This run uses the ASAP7 PDK with modified .lib files. The gates' delay, capacitance and power values were changed, so the results differ from those of the original ASAP7. The other PDK files (.lef, .gds, wire RC) are unchanged.

### src/rtl/scroll_msg_writer.sv
// Message buffer writer for the 7-seg scroller: debounced keys append/delete/clear chars; build option SCROLL_MSG_WRAP_EN.
// Latency: action 1 cycle after debounced press (msg_upd/overflow next cycle); rd_data 1 cycle after rd_addr.
// Backpressure: none; append when full is dropped with overflow, or overwrites the oldest char with SCROLL_MSG_WRAP_EN.
module scroll_msg_writer #(
    parameter int DEPTH     = 16,
    parameter int CODE_W    = 6,
    parameter int DB_CYCLES = 250000
) (
    input  logic                     CLOCK_50,
    input  logic                     RESET_N,
    input  logic [CODE_W-1:0]        char_code,
    input  logic                     key_append_n,
    input  logic                     key_delete_n,
    input  logic                     key_clear_n,
    input  logic [$clog2(DEPTH)-1:0] rd_addr,
    output logic [CODE_W-1:0]        rd_data,
    output logic [$clog2(DEPTH):0]   msg_len,
    output logic                     empty,
    output logic                     full,
    output logic                     msg_upd,
    output logic                     overflow
);

    localparam int AW = $clog2(DEPTH);
    localparam int CW = (DB_CYCLES > 1) ? $clog2(DB_CYCLES) : 1;
    localparam logic [CW-1:0] CNT_MAX  = CW'(DB_CYCLES - 1);
    localparam logic [AW:0]   LEN_FULL = (AW+1)'(DEPTH);

    // Key index 0 = append, 1 = delete, 2 = clear.
    logic [2:0]    key_raw;
    logic [2:0]    s1_q, s2_q, stb_q, stb_d, arm_q, arm_d, press;
    logic [CW-1:0] cnt_q [3];
    logic [CW-1:0] cnt_d [3];

    assign key_raw = {key_clear_n, key_delete_n, key_append_n};

    // A key is armed only after a debounced release, so a press held through reset never acts.
    always_comb begin
        stb_d = stb_q;
        arm_d = arm_q;
        press = '0;
        for (int k = 0; k < 3; k++) begin
            cnt_d[k] = '0;
            if (s2_q[k] != stb_q[k]) begin
                if (cnt_q[k] == CNT_MAX) begin
                    stb_d[k] = s2_q[k];
                    press[k] = arm_q[k] & ~s2_q[k];
                end else begin
                    cnt_d[k] = cnt_q[k] + CW'(1);
                end
            end else if (!arm_q[k] && stb_q[k]) begin
                if (cnt_q[k] == CNT_MAX) arm_d[k] = 1'b1;
                else                     cnt_d[k] = cnt_q[k] + CW'(1);
            end
        end
    end

    always_ff @(posedge CLOCK_50) begin
        if (!RESET_N) begin
            s1_q  <= '1;
            s2_q  <= '1;
            stb_q <= '1;
            arm_q <= '0;
            for (int k = 0; k < 3; k++) cnt_q[k] <= '0;
        end else begin
            s1_q  <= key_raw;
            s2_q  <= s1_q;
            stb_q <= stb_d;
            arm_q <= arm_d;
            cnt_q <= cnt_d;
        end
    end

    logic [CODE_W-1:0] mem [DEPTH];
    logic [AW:0]       len_q, len_d;
    logic [AW-1:0]     head_q, head_d, wr_addr, rd_idx;
    logic              wr_en, upd_q, upd_d, ovf_q, ovf_d;
    logic [CODE_W-1:0] rd_q, rd_d;

    assign empty = (len_q == '0);
    assign full  = (len_q == LEN_FULL);

    always_comb begin
        len_d   = len_q;
        head_d  = head_q;
        wr_en   = 1'b0;
        wr_addr = head_q + len_q[AW-1:0];
        upd_d   = 1'b0;
        ovf_d   = 1'b0;
        if (press[2]) begin
            len_d  = '0;
            head_d = '0;
            upd_d  = 1'b1;
        end else if (press[1]) begin
            if (!empty) begin
                len_d = len_q - (AW+1)'(1);
                upd_d = 1'b1;
            end
        end else if (press[0]) begin
            if (!full) begin
                wr_en = 1'b1;
                len_d = len_q + (AW+1)'(1);
                upd_d = 1'b1;
            end else begin
`ifdef SCROLL_MSG_WRAP_EN
                wr_en   = 1'b1;
                wr_addr = head_q;
                head_d  = head_q + AW'(1);
                upd_d   = 1'b1;
`else
                ovf_d   = 1'b1;
`endif
            end
        end
    end

    assign rd_idx = head_q + rd_addr;

    // Write-first bypass so a read of the slot being written returns the new code.
    always_comb begin
        rd_d = '0;
        if ({1'b0, rd_addr} < len_q) begin
            rd_d = (wr_en && (wr_addr == rd_idx)) ? char_code : mem[rd_idx];
        end
    end

    always_ff @(posedge CLOCK_50) begin
        if (wr_en) mem[wr_addr] <= char_code;
    end

    always_ff @(posedge CLOCK_50) begin
        if (!RESET_N) begin
            len_q  <= '0;
            head_q <= '0;
            rd_q   <= '0;
            upd_q  <= 1'b0;
            ovf_q  <= 1'b0;
        end else begin
            len_q  <= len_d;
            head_q <= head_d;
            rd_q   <= rd_d;
            upd_q  <= upd_d;
            ovf_q  <= ovf_d;
        end
    end

    assign rd_data  = rd_q;
    assign msg_len  = len_q;
    assign msg_upd  = upd_q;
    assign overflow = ovf_q;

endmodule
### config.mk
export PLATFORM = asap7
export DESIGN_NAME = scroll_msg_writer
export DESIGN_NICKNAME = d
export VERILOG_FILES = /design/src/rtl/scroll_msg_writer.sv
export SDC_FILE = /design/constraint.sdc
export NUM_CORES = 1
export LEC_CHECK = 0
export BUFFER_PORTS_ARGS = -buffer_cell BUFx3_ASAP7_75t_R
export CAP_MARGIN = 40
export CORE_MARGIN = 1.2
export CORE_UTILIZATION = 48
export CORNER = TC
export DETAILED_ROUTE_END_ITERATION = 10
export PLACE_DENSITY = 0.66
export SLEW_MARGIN = 15
export SYNTH_ARGS = -nofsm -noshare
export SYNTH_HDL_FRONTEND = slang
export SYNTH_SLANG_ARGS = --single-unit
export TC_NLDM_LIB_FILES = /design/modified/asap7sc7p5t_AO_RVT_TT_nldm_211120.lib /design/modified/asap7sc7p5t_INVBUF_RVT_TT_nldm_220122.lib /design/modified/asap7sc7p5t_OA_RVT_TT_nldm_211120.lib /design/modified/asap7sc7p5t_SIMPLE_RVT_TT_nldm_211120.lib /design/modified/asap7sc7p5t_SEQ_RVT_TT_nldm_220123.lib
### constraint.sdc
# times in ps, capacitances in fF
create_clock -name CLOCK_50 -period 960 [get_ports CLOCK_50]
set_input_delay 0 -clock CLOCK_50 [delete_from_list [all_inputs] [get_ports CLOCK_50]]
set_output_delay 0 -clock CLOCK_50 [all_outputs]
set_load 3 [all_outputs]
### asap7_excerpts/config.mk
# Some lines of asap7/config.mk
# The design's config.mk overrides what is set with ?=.
export DONT_USE_CELLS          = *x1p*_ASAP7* *xp*_ASAP7*
export DONT_USE_CELLS          += SDF* ICG*
export PLACE_DENSITY ?= 0.60
export MIN_ROUTING_LAYER       ?= M2
export MIN_CLK_ROUTING_LAYER   ?= M4
export MAX_ROUTING_LAYER       ?= M7
### asap7_excerpts/tech.lef
# Some lines of asap7/lef/asap7_tech_1x_201209.lef
LAYER M2
  TYPE ROUTING ;
  DIRECTION HORIZONTAL ;
  WIDTH 0.018 ;
  PITCH 0.045 0.036 ;
END M2
LAYER M3
  TYPE ROUTING ;
  DIRECTION VERTICAL ;
  PITCH 0.036 ;
  WIDTH 0.018 ;
END M3
LAYER M4
  TYPE ROUTING ;
  DIRECTION HORIZONTAL ;
  PITCH 0.048 ;
  WIDTH 0.024 ;
END M4
LAYER M5
  TYPE ROUTING ;
  DIRECTION VERTICAL ;
  PITCH 0.048 ;
  WIDTH 0.024 ;
END M5
LAYER M6
  TYPE ROUTING ;
  DIRECTION HORIZONTAL ;
  PITCH 0.064 ;
  WIDTH 0.032 ;
END M6
LAYER M7
  TYPE ROUTING ;
  DIRECTION VERTICAL ;
  PITCH 0.064 ;
  WIDTH 0.032 ;
  TYPE ROUTING ;
  DIRECTION VERTICAL ;
END M7
# Some lines of asap7/lef/asap7sc7p5t_28_R_1x_220121a.lef
SITE asap7sc7p5t
  CLASS CORE ;
  SIZE 0.054 BY 0.270 ;
END asap7sc7p5t
### asap7_excerpts/setRC.tcl
# Some lines of asap7/setRC.tcl
# kohm/um and fF/um, for estimates until the routed wires are extracted.
set_layer_rc -layer M2 -resistance 4.62311E-02 -capacitance 1.84542E-01
set_layer_rc -layer M3 -resistance 3.63251E-02 -capacitance 1.53955E-01
set_layer_rc -layer M4 -resistance 2.03083E-02 -capacitance 1.89434E-01
set_layer_rc -layer M5 -resistance 1.93005E-02 -capacitance 1.71593E-01
set_layer_rc -layer M6 -resistance 1.18619E-02 -capacitance 1.76146E-01
set_layer_rc -layer M7 -resistance 1.25311E-02 -capacitance 1.47030E-01
set_wire_rc -signal -resistance 3.23151E-02 -capacitance 1.73323E-01
set_wire_rc -clock -resistance 5.13971E-02 -capacitance 1.44549E-01
### asap7_excerpts/modified/cells.lib
/* modified .lib (not the original values) */
/* Excerpt of the modified library that the flow read. Cells: for some kinds of gate, the type with
   the most instances after synthesis (run 1). It also covers part of the worst setup path after
   layout (run 1). Some of that path's arcs have their delay table, with only the index points near
   the path's slews and loads. Of an arc's conditions, only those that set its delay on the path are
   kept. The other tables are samples, cut to their first index points. Units and nominal
   conditions, the same in each file, are given once. Everything else is left out. */
/* /design/modified/asap7sc7p5t_AO_RVT_TT_nldm_211120.lib (modified) */
library (asap7sc7p5t_AO_RVT_TT_nldm_211120) {
  delay_model : table_lookup;
  capacitive_load_unit (1,ff);
  leakage_power_unit : "1pW";
  time_unit : "1ps";
  voltage_unit : "1V";
  nom_voltage : 0.7;
  lu_table_template (delay_template_7x7_x1) {
    variable_1 : input_net_transition;
    variable_2 : total_output_net_capacitance;
  }
  cell (AO21x1_ASAP7_75t_R) {
    area : 0.08748;
    leakage_power () {
      value : 59.4532;
    }
    pin (Y) {
      direction : output;
      function : "(A1 * A2) + (B)";
      timing () {
        related_pin : "B";
        timing_sense : positive_unate;
        timing_type : combinational;
        when : "(!A1 * A2)";
        cell_fall (delay_template_7x7_x1) {
          index_1 ("10, 20");
          index_2 ("0.72, 1.44");
          values ( \
            "14.1174, 16.0703", \
            "15.7551, 17.6951" \
          );
        }
      }
    }
    pin (A1) {
      direction : input;
      capacitance : 0.722832;
    }
    pin (A2) {
      direction : input;
      capacitance : 0.741026;
    }
    pin (B) {
      direction : input;
      capacitance : 0.741958;
    }
  }
}
/* /design/modified/asap7sc7p5t_INVBUF_RVT_TT_nldm_220122.lib (modified) */
library (asap7sc7p5t_INVBUF_RVT_TT_nldm_211120) {
  lu_table_template (delay_template_7x7_x1) {
    variable_1 : input_net_transition;
    variable_2 : total_output_net_capacitance;
  }
  cell (BUFx2_ASAP7_75t_R) {
    area : 0.0729;
    leakage_power () {
      value : 61.3917;
    }
    pin (Y) {
      direction : output;
      function : "A";
      timing () {
        related_pin : "A";
        timing_sense : positive_unate;
        timing_type : combinational;
        cell_rise (delay_template_7x7_x1) {
          index_1 ("5, 10");
          index_2 ("1.44, 2.88, 5.76");
          values ( \
            "14.2255, 17.0106, 22.0294", \
            "15.7187, 18.4453, 23.5561" \
          );
        }
      }
    }
    pin (A) {
      direction : input;
      capacitance : 0.464823;
    }
  }
  cell (INVx1_ASAP7_75t_R) {
    area : 0.04374;
    leakage_power () {
      value : 22.5099;
    }
    pin (Y) {
      direction : output;
      function : "!A";
      timing () {
        related_pin : "A";
        timing_sense : negative_unate;
        timing_type : combinational;
        cell_rise (delay_template_7x7_x1) {
          index_1 ("20, 40, 80, 160, 320");
          index_2 ("2.88, 5.76");
          values ( \
            "14.1803, 21.7465", \
            "18.9182, 26.7745", \
            "25.9563, 36.3941", \
            "35.5509, 50.0964", \
            "48.4135, 68.9108" \
          );
        }
      }
    }
    pin (A) {
      direction : input;
      capacitance : 0.762511;
    }
  }
}
/* /design/modified/asap7sc7p5t_OA_RVT_TT_nldm_211120.lib (modified) */
library (asap7sc7p5t_OA_RVT_TT_nldm_211120) {
  lu_table_template (delay_template_7x7_x1) {
    variable_1 : input_net_transition;
    variable_2 : total_output_net_capacitance;
  }
  power_lut_template (power_template_7x7_x1) {
    variable_1 : input_transition_time;
    variable_2 : total_output_net_capacitance;
  }
  cell (OA211x2_ASAP7_75t_R) {
    area : 0.11664;
    pin (Y) {
      direction : output;
      function : "(A1 * B * C) + (A2 * B * C)";
      timing () {
        related_pin : "A1";
        timing_sense : positive_unate;
        timing_type : combinational;
        cell_fall (delay_template_7x7_x1) {
          index_1 ("5, 10, 20");
          index_2 ("1.44, 2.88");
          values ( \
            "37.3987, 42.0734", \
            "38.8264, 43.466", \
            "41.5906, 46.2548" \
          );
        }
      }
    }
    pin (A1) {
      direction : input;
      capacitance : 0.473449;
    }
    pin (A2) {
      direction : input;
      capacitance : 0.501401;
    }
    pin (B) {
      direction : input;
      capacitance : 0.381998;
    }
    pin (C) {
      direction : input;
      capacitance : 0.39232;
    }
  }
  cell (OA21x2_ASAP7_75t_R) {
    area : 0.10206;
    leakage_power () {
      value : 142.258;
    }
    pin (Y) {
      direction : output;
      function : "(A1 * B) + (A2 * B)";
      internal_power () {
        related_pin : "B";
        when : "(!A1 * A2)";
        rise_power (power_template_7x7_x1) {
          index_1 ("5, 10");
          index_2 ("1.44, 2.88, 5.76");
          values ( \
            "0.199093, 0.208714, 0.218476", \
            "0.194849, 0.20418, 0.214191" \
          );
        }
      }
    }
    pin (A1) {
      direction : input;
      capacitance : 0.538043;
    }
    pin (A2) {
      direction : input;
      capacitance : 0.567344;
    }
    pin (B) {
      direction : input;
      capacitance : 0.555474;
    }
  }
}
/* /design/modified/asap7sc7p5t_SIMPLE_RVT_TT_nldm_211120.lib (modified) */
library (asap7sc7p5t_SIMPLE_RVT_TT_nldm_211120) {
  lu_table_template (delay_template_7x7_x1) {
    variable_1 : input_net_transition;
    variable_2 : total_output_net_capacitance;
  }
  power_lut_template (power_template_7x7_x1) {
    variable_1 : input_transition_time;
    variable_2 : total_output_net_capacitance;
  }
  cell (AND3x1_ASAP7_75t_R) {
    area : 0.08748;
    leakage_power () {
      value : 73.5548;
    }
    pin (Y) {
      direction : output;
      function : "(A * B * C)";
      timing () {
        related_pin : "A";
        timing_sense : positive_unate;
        timing_type : combinational;
        cell_rise (delay_template_7x7_x1) {
          index_1 ("5, 10, 20");
          index_2 ("0.72, 1.44, 2.88");
          values ( \
            "20.808, 24.4013, 30.5465", \
            "22.039, 25.6773, 31.7519", \
            "24.7618, 28.2955, 34.4299" \
          );
        }
      }
    }
    pin (A) {
      direction : input;
      capacitance : 0.748989;
    }
    pin (B) {
      direction : input;
      capacitance : 0.702329;
    }
    pin (C) {
      direction : input;
      capacitance : 0.701408;
    }
  }
  cell (FAx1_ASAP7_75t_R) {
    area : 0.20412;
    leakage_power () {
      value : 86.9975;
    }
    pin (CON) {
      direction : output;
      function : "(!A * !B) + (!A * !CI) + (!B * !CI)";
      timing () {
        related_pin : "CI";
        timing_sense : negative_unate;
        timing_type : combinational;
        when : "(A * !B)";
        cell_fall (delay_template_7x7_x1) {
          index_1 ("10, 20, 40, 80, 160");
          index_2 ("0.72, 1.44");
          values ( \
            "11.9936, 15.2515", \
            "14.3528, 17.6313", \
            "18.5756, 22.556", \
            "24.2642, 29.4488", \
            "31.404, 38.5117" \
          );
        }
      }
    }
    pin (SN) {
      direction : output;
      function : "(A * B * !CI) + (A * !B * CI) + (!A * B * CI) + (!A * !B * !CI)";
    }
    pin (A) {
      direction : input;
      capacitance : 1.73561;
    }
    pin (B) {
      direction : input;
      capacitance : 1.89687;
    }
    pin (CI) {
      direction : input;
      capacitance : 1.41974;
    }
  }
  cell (NAND2x1_ASAP7_75t_R) {
    area : 0.08748;
    leakage_power () {
      value : 72.076;
    }
    pin (Y) {
      direction : output;
      function : "(!A) + (!B)";
      timing () {
        related_pin : "A";
        timing_sense : negative_unate;
        timing_type : combinational;
        cell_rise (delay_template_7x7_x1) {
          index_1 ("5, 10, 20");
          index_2 ("0.72, 1.44, 2.88");
          values ( \
            "7.05643, 9.07208, 13.0035", \
            "8.2229, 10.3047, 14.223", \
            "10.7105, 12.7531, 16.7199" \
          );
        }
      }
    }
    pin (A) {
      direction : input;
      capacitance : 1.15851;
    }
    pin (B) {
      direction : input;
      capacitance : 1.15869;
    }
  }
  cell (NOR2x1_ASAP7_75t_R) {
    area : 0.08748;
    leakage_power () {
      value : 44.3139;
    }
    pin (Y) {
      direction : output;
      function : "(!A * !B)";
      timing () {
        related_pin : "A";
        timing_sense : negative_unate;
        timing_type : combinational;
        cell_rise (delay_template_7x7_x1) {
          index_1 ("5, 10, 20");
          index_2 ("0.72, 1.44");
          values ( \
            "7.02708, 9.15136", \
            "8.16553, 10.3066", \
            "9.97305, 12.3555" \
          );
        }
      }
    }
    pin (A) {
      direction : input;
      capacitance : 0.971319;
    }
    pin (B) {
      direction : input;
      capacitance : 0.986665;
    }
  }
  cell (OR2x2_ASAP7_75t_R) {
    area : 0.08748;
    leakage_power () {
      value : 58.5725;
    }
    pin (Y) {
      direction : output;
      function : "(A) + (B)";
      internal_power () {
        related_pin : "B";
        rise_power (power_template_7x7_x1) {
          index_1 ("5, 10, 20");
          index_2 ("1.44, 2.88");
          values ( \
            "0.138686, 0.145758", \
            "0.135534, 0.142553", \
            "0.128759, 0.133775" \
          );
        }
      }
    }
    pin (A) {
      direction : input;
      capacitance : 0.516851;
    }
    pin (B) {
      direction : input;
      capacitance : 0.531179;
    }
  }
  cell (OR5x1_ASAP7_75t_R) {
    area : 0.11664;
    pin (Y) {
      direction : output;
      function : "(A) + (B) + (C) + (D) + (E)";
      timing () {
        related_pin : "E";
        timing_sense : positive_unate;
        timing_type : combinational;
        cell_fall (delay_template_7x7_x1) {
          index_1 ("20, 40");
          index_2 ("1.44, 2.88, 5.76");
          values ( \
            "47.1174, 53.5965, 64.1513", \
            "50.0048, 56.4748, 67.0282" \
          );
        }
      }
    }
    pin (A) {
      direction : input;
      capacitance : 0.526994;
    }
    pin (B) {
      direction : input;
      capacitance : 0.47906;
    }
    pin (C) {
      direction : input;
      capacitance : 0.477366;
    }
    pin (D) {
      direction : input;
      capacitance : 0.478009;
    }
    pin (E) {
      direction : input;
      capacitance : 0.516063;
    }
  }
  cell (XNOR2x2_ASAP7_75t_R) {
    area : 0.16038;
    pin (Y) {
      direction : output;
      function : "(A * B) + (!A * !B)";
      timing () {
        related_pin : "A";
        timing_sense : positive_unate;
        timing_type : combinational;
        when : "B";
        cell_fall (delay_template_7x7_x1) {
          index_1 ("10, 20, 40");
          index_2 ("1.44, 2.88, 5.76");
          values ( \
            "29.9041, 33.7509, 40.0534", \
            "32.5775, 36.4599, 42.7721", \
            "37.7136, 41.5397, 47.8612" \
          );
        }
      }
    }
    pin (A) {
      direction : input;
      capacitance : 1.06019;
    }
    pin (B) {
      direction : input;
      capacitance : 1.02498;
    }
  }
  cell (XOR2x2_ASAP7_75t_R) {
    area : 0.16038;
    leakage_power () {
      value : 122.04;
    }
    pin (Y) {
      direction : output;
      function : "(A * !B) + (!A * B)";
    }
    pin (A) {
      direction : input;
      capacitance : 1.00371;
    }
    pin (B) {
      direction : input;
      capacitance : 1.05951;
    }
  }
}
/* /design/modified/asap7sc7p5t_SEQ_RVT_TT_nldm_220123.lib (modified) */
library (asap7sc7p5t_SEQ_RVT_TT_nldm_220123) {
  lu_table_template (delay_template_7x7) {
    variable_1 : input_net_transition;
    variable_2 : total_output_net_capacitance;
  }
  power_lut_template (passive_power_template_7x1) {
    variable_1 : input_transition_time;
  }
  cell (DFFHQNx1_ASAP7_75t_R) {
    area : 0.2916;
    leakage_power () {
      value : 130.95;
    }
    pin (QN) {
      direction : output;
      function : "IQN";
      timing () {
        related_pin : "CLK";
        timing_sense : non_unate;
        timing_type : rising_edge;
        cell_fall (delay_template_7x7) {
          index_1 ("5, 10, 20");
          index_2 ("5.76, 11.52");
          values ( \
            "54.9558, 70.8422", \
            "56.2945, 72.177", \
            "58.8158, 74.7037" \
          );
        }
      }
    }
    pin (CLK) {
      direction : input;
      capacitance : 0.588673;
      internal_power () {
        when : "(!D * !QN)";
        fall_power (passive_power_template_7x1) {
          index_1 ("5, 10, 20");
          values ( \
            "0.4935, 0.490548, 0.485475" \
          );
        }
      }
    }
    pin (D) {
      direction : input;
      capacitance : 0.692939;
    }
    ff (IQN,IQNN) {
      clocked_on : "CLK";
      next_state : "!D";
    }
  }
}
# results with the modified .lib
Word level (Yosys, flattened, before mapping) --
Memories as Yosys holds them, arrays and structs flattened. A register that Yosys moved wholly into a read port is not among the register bits. Index checks and enable logic that the tools add are counted. W data, S select, Z words.
Storage, ports and cells: register bits 73, RAM bits 96, output and inout port bits 15, word-level logic and storage cells 89, memories 1
Operators by class: $add $sub $neg 5, magnitude comparators 1, equal/unequal tests 9, multiplexer cells 29, bitwise operators 11, reductions and logical operators 19
Memories:
- mem | depth 16, bits a word 6, rd ports 1, clocked after memory_dff 1, write ports 1, RTL line 74 | logic [CODE_W-1:0] mem [DEPTH];
Operators by type and width (number):
- $mux W18 | 9
- $add A18 B1 Y18 const B | 3
- $eq A18 B18 Y1 const B | 3
- $mux W5 | 4
- $mux W1 | 16
- $reduce_and A3 Y1 | 4
- $not A1 Y1 | 8
- $reduce_and A2 Y1 | 4
- $add A5 B1 Y5 const B | 1
- $eq A5 B5 Y1 const B | 1
- $logic_not A5 Y1 | 1
- $lt A4 B5 Y1 | 1
- $sub A5 B1 Y5 const B | 1
- $logic_not A1 Y1 | 4
- $reduce_or A4 Y1 | 1
- $and A1 B1 Y1 | 3
- $logic_and A1 B1 Y1 | 3
- $ne A1 B1 Y1 | 3
- $ne A2 B1 Y1 const B | 1
- $ne A2 B2 Y1 const B | 1
- $reduce_bool A2 Y1 | 1
- $reduce_or A2 Y1 | 1

Depth between registers and ports, before layout --
Gate-level depths: netlist (run 1).
word-level depth 9, depth in mapped cells 12

Worst setup path after synthesis (run 1) --
No wires, ideal clock.
path kind reg-to-reg, start register cnt_q[19] (netlist name), end register len_q[3] (netlist: msg_len[3]), setup time 3.9 ps, data arrival time 357.8 ps, data required time 956.1 ps, path slack 598.2 ps, cell stages (with the launch flop) 13, path buffers 2, clock period less this slack 361.8 ps, cells stage by stage DFFHQNx1 BUFx4f OR4x1 OR5x1 OR4x1 BUFx2 INVx1 FAx1 INVx1 FAx1 XNOR2x2 OA211x2 AO21x1
Between the ends: cells in the longest elaborated chain, start to end 5, elaborated cells between the ends (all ways) 8
RTL lines:
- start: declaration | RTL line 32 | logic [CW-1:0] cnt_q [3];
- start signal: assignment | RTL line 70 | cnt_q <= cnt_d;
- $eq A18 B18 Y1 * | RTL line 45 | if (cnt_q[k] == CNT_MAX) begin
- $mux W1 * | RTL line 45
- $mux W1 * | RTL line 44 | if (s2_q[k] != stb_q[k]) begin
- $ne A2 B1 Y1 (no source line), or another cell as far along
- $reduce_and A3 Y1 (no source line)
- end signal: assignment | RTL line 139 | len_q <= len_d;
- end: declaration | RTL line 75 | logic [AW:0] len_q, len_d;
Mark *: on every way between the ends. The rest lies on a longest branch, timed or not. A chain may end at the register's enable or synchronous reset.

Final worst setup path (run 1) --
start register cnt_q[18] (netlist name), end register len_q[3] (netlist: msg_len[3])
The elaborated chain is that of the path after synthesis.

Cells and area after synthesis (run 1), for the excerpt's cell types --
Cells by type:
- DFFHQNx1 | number 175, total area 51.030 um2
- INVx1 | number 143, total area 6.255 um2
- OA21x2 | number 115, total area 11.737 um2
- OR2x2 | number 113, total area 9.885 um2
- NAND2x1 | number 94, total area 8.223 um2
- AND3x1 | number 58, total area 5.074 um2
- BUFx2 | number 57, total area 4.155 um2
- OA211x2 | number 49, total area 5.715 um2
- AO21x1 | number 23, total area 2.012 um2
- NOR2x1 | number 20, total area 1.750 um2
- OR5x1 | number 13, total area 1.516 um2
- XOR2x2 | number 12, total area 1.925 um2
- XNOR2x2 | number 3, total area 0.481 um2
- FAx1 | number 2, total area 0.408 um2
- other types (15) | number 159, total area 16.125 um2
- all cells | number 1036, total area 126.292 um2

Slew, load and delay along the final worst setup path (run 1) --
Loads are pin plus wire capacitance. Wire resistance can move a delay away from a plain table lookup.
Launch: path kind reg-to-reg, clock arrival at the launching flip-flop 67.5 ps
Arcs:
- DFFHQNx1 | arc CLK->QN, edges rise->fall, wire delay to the input 0.0 ps, slew at the input 16.9 ps, output load 6.38 fF, cell delay 59.6 ps, arrival at the output 127.1 ps
- OR4x1 | arc A->Y, edges fall->fall, wire delay to the input 0.4 ps, slew at the input 45.3 ps, output load 3.62 fF, cell delay 49.0 ps, arrival at the output 176.5 ps
- OR5x1 | arc E->Y, edges fall->fall, wire delay to the input 0.5 ps, slew at the input 31.5 ps, output load 2.05 fF, cell delay 51.4 ps, arrival at the output 228.4 ps
- OR4x1 | arc A->Y, edges fall->fall, wire delay to the input 0.2 ps, slew at the input 23.6 ps, output load 18.79 fF, cell delay 85.9 ps, arrival at the output 314.4 ps
- INVx1 | arc A->Y, edges fall->rise, wire delay to the input 7.8 ps, slew at the input 131.4 ps, output load 3.59 fF, cell delay 35.3 ps, arrival at the output 357.5 ps
- FAx1 | arc CI->CON, edges rise->fall, wire delay to the input 0.2 ps, slew at the input 42.7 ps, output load 0.83 fF, cell delay 19.5 ps, arrival at the output 377.2 ps
- INVx1 | arc A->Y, edges fall->rise, wire delay to the input 0.0 ps, slew at the input 22.9 ps, output load 3.16 fF, cell delay 15.5 ps, arrival at the output 392.8 ps
- FAx1 | arc CI->CON, edges rise->fall, wire delay to the input 0.2 ps, slew at the input 22.0 ps, output load 1.27 fF, cell delay 17.3 ps, arrival at the output 410.3 ps
- XNOR2x2 | arc A->Y, edges fall->fall, wire delay to the input 0.1 ps, slew at the input 25.7 ps, output load 1.59 fF, cell delay 34.4 ps, arrival at the output 444.8 ps
- OA211x2 | arc A1->Y, edges fall->fall, wire delay to the input 0.1 ps, slew at the input 13.3 ps, output load 0.86 fF, cell delay 37.9 ps, arrival at the output 482.7 ps
- AO21x1 | arc B->Y, edges fall->fall, wire delay to the input 0.1 ps, slew at the input 15.7 ps, output load 0.74 fF, cell delay 15.1 ps, arrival at the output 497.9 ps
At the end point: data arrival time 497.9 ps, data required time 1022.7 ps, path slack 524.8 ps

# results with the modified .lib
==> results.md, run 1 <==
* Hold_ws at 4.65 ps
* Setup Skew at ~7.1 ps
* Cell taking the most area after synthesis: DFFHQNx1
* Wire per inst at 2.00 µm
* DRC at 0
* Area grow syn2layout at 8.27%
* Htree depth at 4
* Crit-path slowest cell: OR4x1
* Pre-antenna DRT Iters at 4
* Global Route Usage Sum at 0.0843
* CTS Sinks at around 180
* Ranking of synthesized cells by area: DFFHQNx1, OA21x2, OR2x2
* Via count at 8494
* Simple-Gate Fraction of Synth Area at 0.313
* TritonCTS Buffers at 17
* Initial core utilization at 0.491
* Core region area at about 260 µm²
* Hold Fails Final Rpt at 0
* Post-synthesis cell type count at 29
* DPL Wire Length at 1.61 mm
* Setup crit end kind: flop
* Setup Crit Path Kind: reg -> reg
* Hold Crit Class: in -> reg
* Crit path time final at 435 ps
* First-pass GRT wire length at ~3.8 mm
* Most common cell after layout, fill and taps aside: DFFHQNx1
* Slew @ Worst Pin at 162 ps
* Final cell count without fillers at 1193
* Worst IR Drop VDD at about 1400 µV
* Post-synthesis compound-gate area fraction at 0.175
* Tot Pwr at ~390 µW
* Post-synthesis xor/xnor area fraction at 0.0190
* Final Util at 0.532
* Largest stage delay, worst path at 86 ps
* Hold path startpoint: key_append_n
* WP buf/inv at 2
* Ys Warns at 1
* Nets at between 1000 and 1500
* Max-cap viol count at 0
* Clock root buffer: BUFx4
* CTS tree: built
* CP arrival at between 400 and 500 ps
* Largest family of logic cells by synthesized area: simple AND/OR/NAND/NOR gates
* Leak at 0.0793 µW
* Status: completed
* WL final at approximately 2.4 mm
* Max clock buf depth at 2
* Pwr Density at about 2900 mW/mm²
* Antenna-violating nets left at 0
* Post-synthesis adder-cell area fraction at 0.00323
* Initial drt markers at around 170
* Die width at 18.6 µm
* Final Max Tran Viols at 0
* Largest net degree at the start of global routing at 44
* FMAX at 2300 MHz
* Worst reg2reg startpoint: cnt_q[18]$_SDFF_PN0_
* Die ar. at 347 µm²
* Final Cycle Share at 0.453
* Vias in the first global route at 7618
* Top cell type's share of synthesized area at 0.404
* Share of cells above drive strength 1 at 0.383
* Seq cells post-synth at 175
* Count of buffers from port buffering at 29
* Clk slew on worst S/H paths at 20 ps
* Final count of negative-setup-slack endpoints at 0
* Setup TNS Final at 0 ps
* Crit path max fanout at 21
* Mapped cell area at roughly 130 µm²
* Placed Cells incl. Taps at 1124
* Max-slew headroom at 0.495
* Row count at 59
* Vias/cell at 7.12
* Syn_nets at 1053
* Startpoint types: flop
* R2R Setup Slk at 525 ps
* Placer Congestion at 0.539
* CP top delay family: simple AND/OR/NAND/NOR gates
* Crit-path cells: OR4x1 -> OR5x1 -> OR4x1 -> INVx1 -> FAx1 -> INVx1 -> FAx1 -> XNOR2x2 -> OA211x2 -> AO21x1
* Cells after Synth at between 1000 and 1500
* CP required at between 1000 and 1500 ps
* Commonest non-fill, non-tap cells in the layout: DFFHQNx1, INVx1, OA21x2
* Sequential element share of the synthesized area at 0.404
* Clock latency on the worst-skew pair at 69 ps
* RSZ-0062 raised after global routing: false
* CTS resizes at 0
* Remaining global-route overflow at 0
* Die Y at about 19 µm
* Syn_area_per_cell at 0.122 µm²
* Critical path launch point: cnt_q[18]$_SDFF_PN0_
* Antenna Cells at 0
* I/O pin cnt at 30
[cell usage after synthesis]
cell      instances
AND2x2           18
AND2x4            1
AND3x1           58
AND4x1           15
AND5x1           19
AO21x1           23
AO221x1           1
AOI21x1           7
AOI22x1           1
BUFx2            57
BUFx3             3
BUFx4f            1
DFFHQNx1        175
FAx1              2
INVx1           143
NAND2x1          94
NAND3x1           1
NOR2x1           20
NOR3x1            2
OA211x2          49
OA21x2          115
OA22x2            1
OAI21x1          12
OR2x2           113
OR3x1            49
OR4x1            28
OR5x1            13
XNOR2x2           3
XOR2x2           12
[registers in the layout (all words and copies together) (netlist names)]
name / count
mem: 96
s1_q: 3
msg_upd: 1
cnt_q: 54
s2_q: 3
overflow: 1
arm_q: 3
stb_q: 3
msg_len: 5
rd_data: 6
[path summary, 6_finish.rpt]
path,to,depth (start not counted)
min,s1_q[0]$_SDFF_PN1_,6
max reg2reg,msg_len[3]$_SDFFE_PP0P_,10
min reg2reg,s2_q[0]$_SDFF_PN1_,1
max,msg_len[3]$_SDFFE_PP0P_,10
[through the flow]
stage,instance area [µm²],setup WS (ps)
2_1_floorplan,126,598
3_3_place_gp,128,543
3_5_place_dp,128,539
4_1_cts,137,533
5_1_grt,137,520
6_report,137,525
[cell families (layout without fill, tap and decap cells)]
group / Yosys count / count (layout)
DFF: 175 / 175
buffers and inverters: 204 / 243
adders and majority gates: 2 / 2
and+or+nand+nor: 431 / 431
xor gates and xnor gates: 15 / 15
AOI/OAI and AO/OA: 209 / 209
[tightest hold or removal path, delay by kind of cell]
| family | cells | cell delay (ps) |
|---|---|---|
| buffers and inverters | 5 | 67 |
| AND/OR/NAND/NOR | 1 | 18 |
[final cells by class]
type                    instances  area [µm²]
fillers                      1382         120
multi-input cells             657        64.5
flip-flops and latches        175        51.0
inverters                     143        6.25
repair buffers                 68        5.64
clock buffers                  20        4.10
well taps                     118        3.44
clock inverters                12        1.79
[per-layer routing]
| layer | wire, µm | GRT usage | part of all wire |
|---|---|---|---|
| M2 | 1050 | 0.209 | 0.44 |
| M3 | 1130 | 0.165 | 0.47 |
| M4 | 157 | 0.0189 | 0.066 |
| M5 | 42 | 0.0179 | 0.018 |
| M6 | 0 | 0 | 0 |
| M7 | 0 | 0 | 0 |
[power by group]
| group | switching (µW) | internal [µW] |
|---|---|---|
| Clock | 103 | 74.3 |
| Combinational | 13.6 | 11.1 |
| Sequential | 2.09 | 187 |
| Total | 118 | 273 |
[repair_timing]
| action | in CTS | in global routing |
|---|---|---|
| hold buffers | 37 | 0 |
| setup buffers | 0 | 0 |
| hold endpoints to repair | 119 | 0 |
No activity file was read; power rests on OpenSTA's default activity.
==> inputs of run 2 (changes only) <==
==> constraint.sdc (replaced) <==
# times in ps, capacitances in fF
create_clock -name CLOCK_50 -period 440 [get_ports CLOCK_50]
set_input_delay 0 -clock CLOCK_50 [delete_from_list [all_inputs] [get_ports CLOCK_50]]
set_output_delay 0 -clock CLOCK_50 [all_outputs]
set_load 3 [all_outputs]
# results with the modified .lib
==> run 2 against run 1 <==
Die area unchanged; non-clock buffer count rose by 3; critical path type unchanged; cell count is 0.25% higher; via count is 0.38% higher; largest power group unchanged; clock-buffer cell count shrank 2; design area rose by 0.45%; largest cell class unchanged; combinational power up 120%; critical endpoint is now mem[11][3]$_DFFE_PP_.
==> results.md, run 2 (synthesis gave the netlist of run 1 again) <==
* Final count of negative-setup-slack endpoints at 0 (unchanged)
* Global Route Usage Sum at 0.0859 (+0.00158)
* CTS resizes at 0 (unchanged)
* Seq. cell area at 51.0 µm² (unchanged)
* Vias/cell at 7.13 (+0.12%)
* Max-cap viol count at 0 (unchanged)
* Placer Congestion at 0.545 (+1.2%)
* Status: completed
* CP arrival at 430 ps (-68 ps)
* Initial drt markers at 167 (-3.5%)
* Count of buffers from port buffering at 29 (unchanged)
* Max reg flops at 96 (unchanged)
* First-pass GRT wire length at 3.84 mm (+0.89%)
* Placed Cells incl. Taps at 1127 (+0.27%)
* Htree depth at 4 (unchanged)
* Largest register by flop count: mem
* Core region area at 257 µm² (unchanged)
* Setup Crit Path Kind: reg -> reg
* Clock latency on the worst-skew pair at 72 ps (+3 ps)
* Hold buffer count at CTS at 37 (unchanged)
* Antenna Cells at 0 (unchanged)
* Hold Fails Final Rpt at 0 (unchanged)
* CTS tree: built
* Startpoint types: flop
* TritonCTS Buffers at 17 (unchanged)
* Final cell count without fillers at 1196 (+0.25%)
* Max clock buf depth at 2 (unchanged)
* I/O pin cnt at 30 (unchanged)
* Most common cell after layout, fill and taps aside: DFFHQNx1
* Setup Skew at 9.77 ps (+2.67 ps)
* Crit path max fanout at 16 (-24%)
* Leak at 0.0791 µW (-0.19%)
* Area grow syn2layout at 8.75%
* Initial core utilization at 0.491 (unchanged)
* Multi-input logic area at 64.5 µm² (unchanged)
* Setup crit end kind: flop
* Antenna-violating nets left at 0 (unchanged)
* Clk slew on worst S/H paths at 21 ps (about the same)
* Slew @ Worst Pin at 146 ps (-16.2 ps)
* Clock root buffer: BUFx4
* Final Max Tran Viols at 0 (unchanged)
* Wire per inst at 2.02 µm (+1.3%)
* DRC at 0 (unchanged)
* M3 WL post-DR at 1.18 mm (+4.0%)
* M4 wire len at 169 µm (+7.6%)
* M2 wire length at 1.04 mm (-0.95%)
* Final Cycle Share at 0.838 (+0.385)
* Worst IR Drop VDD at 3110 µV (+130%)
* Nets at 1082 (+0.28%)
* Pwr Density at 6140 mW/mm² (+110%)
* Largest net degree at the start of global routing at 38 (-14%)
* FILL cells at 1326 (-4.1%)
* Die Y at 18.6 µm (unchanged)
* Setup Buffers After CTS at 0 (unchanged)
* Remaining global-route overflow at 0 (unchanged)
* RSZ-0062 raised after global routing: false
* Die width at 18.6 µm (unchanged)
* Crit path time final at 369 ps (-66.5 ps)
* Setup TNS Final at 0 ps (unchanged)
* Vias in the first global route at 7609 (-0.12%)
* FMAX at 2710 MHz (+18%)
* Hold Crit Class: in -> reg
* DR top layer: M5
* WL final at 2.42 mm (+1.6%)
* Share of cells above drive strength 1 at 0.385 (+0.00172)
* Commonest non-fill, non-tap cells in the layout: DFFHQNx1, INVx1, OA21x2
* CP required at 501 ps (-522 ps)
* DPL Wire Length at 1.62 mm (+1.1%)
* Die ar. at 347 µm² (unchanged)
* Via count at 8526 (+0.38%)
* Pre-antenna DRT Iters at 4 (unchanged)
* Row count at 59 (unchanged)
* Max-slew headroom at 0.545 (+0.0506)
* CTS Sinks at 175 (unchanged)
[run 2: changes by cell type in the layout (fill, tap and decap cells not counted), sizes merged]
cell and change:
CKINVDC +4, BUF +1, INV -2
[run 2: stage by stage]
step / util / hold WS [ps] / power [µW] / area [µm²] / setup WS, ps
final: 0.534 / 3.81 / 843 / 137 / 71.3
after global routing: 0.534 / 1.25 / 863 / 137 / 60.6
after CTS: 0.534 / 0.0254 / 849 / 137 / 77.6
after detailed placement: 0.499 / 22.6 / 476 / 128 / 82.4
after global placement: 0.499 / 22.5 / 476 / 128 / 85.6
after floorplan: - / 10.3 / 471 / 126 / 78.2
[run 2: worst max-delay path: stages (launching register included)]
cell and delay, ps:
DFFHQNx1 54, AND4x1 40, AND5x1 58, AND3x1 38
OAI21x1 55, OR5x1 70, OA21x2 40
[run 2: worst paths after layout]
check                       start              endpoint  slack [ps]  cells after the start
max          cnt_q[47]$_SDFF_PN0_  mem[11][3]$_DFFE_PP_          71                      6
min                  key_append_n    s1_q[0]$_SDFF_PN1_           4                      6
max reg2reg  cnt_q[47]$_SDFF_PN0_  mem[11][3]$_DFFE_PP_          71                      6
min reg2reg    s1_q[1]$_SDFF_PN1_    s2_q[1]$_SDFF_PN1_          35                      1
[run 2: cell type report]
cell class	count	share of cell area
Clock buffer	18	0.0254
Clock inverter	14	0.0213
Inverter	143	0.0455
Multi-Input combinational cell	657	0.469
Sequential cell	175	0.372
Tap cell	118	0.0251
Timing Repair Buffer	71	0.0417
[run 2: report_power, final]
group,internal [µW],switching [µW]
clock,143,234
combinational,24.0,30.0
sequential,408,4.57
total,575,268
[run 2: metal layers]
| metal | vias to the layer above | GRT usage |
|---|---|---|
| M3 | 355 | 0.173 |
| M5 | 0 | 0.0168 |
| M6 | 0 | 0 |
| M7 | - | 0 |
| M2 | 4618 | 0.210 |
| M4 | 30 | 0.0191 |
| M1 | 3523 | - |
==> inputs of run 3 (changes only) <==
--- a/config.mk
+++ b/config.mk
@@ -5,13 +5,14 @@
 export SDC_FILE = /design/constraint.sdc
 export NUM_CORES = 1
 export LEC_CHECK = 0
+export ABC_AREA = 1
 export BUFFER_PORTS_ARGS = -buffer_cell BUFx3_ASAP7_75t_R
 export CAP_MARGIN = 40
 export CORE_MARGIN = 1.2
 export CORE_UTILIZATION = 48
 export CORNER = TC
 export DETAILED_ROUTE_END_ITERATION = 10
-export PLACE_DENSITY = 0.66
+export PLACE_DENSITY = 0.69
 export SLEW_MARGIN = 15
 export SYNTH_ARGS = -nofsm -noshare
 export SYNTH_HDL_FRONTEND = slang
==> constraint.sdc (replaced) <==
# times in ps, capacitances in fF
create_clock -name CLOCK_50 -period 332 [get_ports CLOCK_50]
set_input_delay 0 -clock CLOCK_50 [delete_from_list [all_inputs] [get_ports CLOCK_50]]
set_output_delay 0 -clock CLOCK_50 [all_outputs]
set_load 3 [all_outputs]
# results with the modified .lib
==> run 3 against run 2 <==
Register-to-register slack worse by 34 ps; power is 36% higher; clock skew is 3.3 ps lower; maximum frequency is 25% higher; hold slack better by 1.8 ps; sequential share of layout area is 6.8 points lower; first-iteration DRC count is 4.2% lower; core utilization is 1.3 points lower; critical path depth is 4 higher; routed wire length is 14% higher; critical endpoint is now mem[13][1]$_DFFE_PP_.
==> results.md, run 3 <==
* Vias in the first global route at 8936 (+17%)
* Die Y at 20.6 µm (+10%)
* FILL cells at 1571 (+18%)
* Top cell type's share of synthesized area at 0.323 (-0.0814)
* Pre-antenna DRT Iters at 4 (unchanged)
* Pwr Density at 6840 mW/mm² (+11%)
* Hold Fails Final Rpt at 0 (unchanged)
* CTS Sinks at 175 (unchanged)
* CP arrival at 352 ps (-78 ps)
* WP buf/inv at 1 (+1)
* Hold Crit Class: in -> reg
* Largest stage delay, worst path at 53 ps (-17 ps)
* Worst Reg2Reg Path Length in Cells at 10 (+4)
* Count leader, synth: DFFHQNx1
* Critical path launch point: cnt_q[36]$_SDFF_PN0_
* WP depth at 10 (+4)
* Startpoint types: flop
* Seq cells post-synth at 175 (unchanged)
* M2 wire length at 1.24 mm (+19%)
* Cell taking the most area after synthesis: DFFHQNx1
* Setup TNS Final at 0 ps (unchanged)
* Row count at 66 (+12%)
* Worst reg2reg startpoint: cnt_q[36]$_SDFF_PN0_
* Most common cell after layout, fill and taps aside: DFFHQNx1
* DRC at 0 (unchanged)
* Largest net degree at the start of global routing at 36 (-5.3%)
* Leak at 0.0813 µW (+2.8%)
* TritonCTS Buffers at 17 (unchanged)
* Async S/R FF share, synth at 0 (unchanged)
* Hold_ws at 5.64 ps (+1.83 ps)
* Syn_area_per_cell at 0.134 µm² (+9.8%)
* Die ar. at 422 µm² (+22%)
* Crit path time final at 295 ps (-74.0 ps)
* M3 WL post-DR at 1.34 mm (+14%)
* Nets at 1222 (+13%)
* Crit-path slowest cell: DFFHQNx1
* FMAX at 3390 MHz (+25%)
* Ranking of synthesized cells by area: DFFHQNx1, NAND3x1, AO31x2
* M4 wire len at 154 µm (-8.9%)
* Antenna-violating nets left at 0 (unchanged)
* Placer Congestion at 0.550 (+0.86%)
* Max-slew headroom at 0.542 (-0.00360)
* Final count of negative-setup-slack endpoints at 0 (unchanged)
* Max reg flops at 96 (unchanged)
* Sequential element share of the synthesized area at 0.323 (-0.0814)
* Global Route Usage Sum at 0.0804 (-0.00551)
* Mapped cell area at 158 µm² (+25%)
* Antenna Cells at 0 (unchanged)
* Crit-path cells: NOR2x1 -> NAND2x2 -> NOR2x2 -> NAND2x1 -> NOR3x1 -> NAND3x2 -> NOR2x2 -> BUFx3 -> AO31x2 -> NAND2x1
* CP top delay family: simple AND/OR/NAND/NOR gates
* Final Util at 0.521 (-0.0129)
* Setup Crit Path Kind: reg -> reg
* Post-synthesis cell type count at 34 (+17%)
* Ys Warns at 1 (unchanged)
* Setup crit end kind: flop
* First-pass GRT wire length at 4.48 mm (+17%)
* Status: completed
* WL final at 2.77 mm (+14%)
* Wire per inst at 2.05 µm (+1.3%)
* I/O pin cnt at 30 (unchanged)
* CTS tree: built
* Hold depth at 6 (unchanged)
* Final Max Tran Viols at 0 (unchanged)
* Die width at 20.6 µm (+10%)
* R2R Setup Slk at 37 ps (-34 ps)
* Commonest non-fill, non-tap cells in the layout: DFFHQNx1, NAND2x1, INVx1
* Cells after Synth at 1182 (+14%)
* DPL Wire Length at 1.84 mm (+13%)
* Clock root buffer: BUFx4
* Vias/cell at 7.11 (-0.28%)
* Most used DFF post-synth: DFFHQNx1
* RSZ-0062 raised after global routing: false
* Final Cycle Share at 0.888 (+0.0496)
* Max clock buf depth at 2 (unchanged)
* Remaining global-route overflow at 0 (unchanged)
* Initial core utilization at 0.491 (about the same)
* Clk slew on worst S/H paths at 18 ps (-3 ps)
* Area grow syn2layout at 6.21%
* Htree depth at 4 (unchanged)
* Largest register by flop count: mem
* Syn_nets at 1199 (+14%)
* Via count at 9597 (+13%)
* Top cells by count, synth: DFFHQNx1, NAND2x1, INVx1, NAND3x1, AO21x1
* Core region area at 322 µm² (+25%)
* Worst r2r dst: mem[13][1]$_DFFE_PP_
* CP required at 389 ps (-112 ps)
* Setup Skew at 6.48 ps (-3.30 ps)
* Setup crit end: mem[13][1]$_DFFE_PP_
* Initial drt markers at 160 (-4.2%)
* Count of buffers from port buffering at 29 (unchanged)
* Share of cells above drive strength 1 at 0.241 (-0.144)
* Clock latency on the worst-skew pair at 70 ps (-2 ps)
* Worst IR Drop VDD at 3320 µV (+6.8%)
* Crit path max fanout at 22 (+6)
* Slew @ Worst Pin at 147 ps (+1.15 ps)
* Max-cap viol count at 0 (unchanged)
## run 3: repair_timing
action	4_1_cts	5_1_grt
hold endpoints to repair	132	0
resized for setup	0	0
hold buffers	33	0
setup buffers	0	0
## run 3: final cells by class
type                       instances  area (µm²)  share of cell area
clock inverter                    11       0.991             0.00590
tap                              132        3.85              0.0229
sequential                       175        51.0               0.304
timing repair buffer              94        8.38              0.0499
clock buffer                      21        4.21              0.0251
multi-input combinational        773        93.2               0.555
inverter                         144        6.36              0.0378
## run 3: through the flow
| stage | cells | instance area (µm²) | total power (µW) | setup WS (ps) |
|---|---|---|---|---|
| floorplan | 1182 | 158 | 644 | 67.1 |
| global placement | 1285 | 160 | 655 | 44.2 |
| detailed placement | 1285 | 160 | 656 | 37.8 |
| CTS | 1350 | 168 | 1160 | 38.3 |
| global route | 1350 | 168 | 1180 | 23.9 |
| finish | 1350 | 168 | 1150 | 37.3 |
## run 3: tightest hold or removal path: stages
cell	delay [ps]
BUFx2	12
BUFx2	14
BUFx3	13
BUFx2	14
OR2x2	19
BUFx2	14
## run 3: cell families (layout without fill, tap and decap cells)
logic type                 after synthesis  in the layout  synth area share
AOI/OAI and AO/OA                      273            273             0.243
xor gates and xnor gates                 7              7           0.00710
adders and majority gates                2              2           0.00258
buffers and inverters                  234            270            0.0883
DFF                                    175            175             0.323
and+or+nand+nor                        491            491             0.336
## run 3: worst min path at each step
stage	from	endpoint	slack [ps]
3_5_place_dp	key_clear_n	s1_q[2]$_SDFF_PN1_	23
6_report	key_delete_n	s1_q[1]$_SDFF_PN1_	6
3_3_place_gp	key_delete_n	s1_q[1]$_SDFF_PN1_	23
5_1_grt	key_delete_n	s1_q[1]$_SDFF_PN1_	0.9
2_1_floorplan	key_append_n	s1_q[0]$_SDFF_PN1_	11
4_1_cts	key_delete_n	s1_q[1]$_SDFF_PN1_	3
## run 3: report_power, final
| group | internal (µW) | total (µW) | switching (µW) | leakage (µW) |
|---|---|---|---|---|
| Combinational | 37.0 | 99.1 | 62.1 | 0.0565 |
| Sequential | 541 | 545 | 3.70 | 0.0215 |
| Clock | 217 | 505 | 288 | 0.00336 |
## run 3: layer usage
layer,GRT usage,vias up,share of wire
M7,0,-,0
M2,0.199,5362,0.45
M5,0.0136,0,0.012
M1,-,3931,-
M6,0,0,0
M4,0.0211,29,0.056
M3,0.156,275,0.48
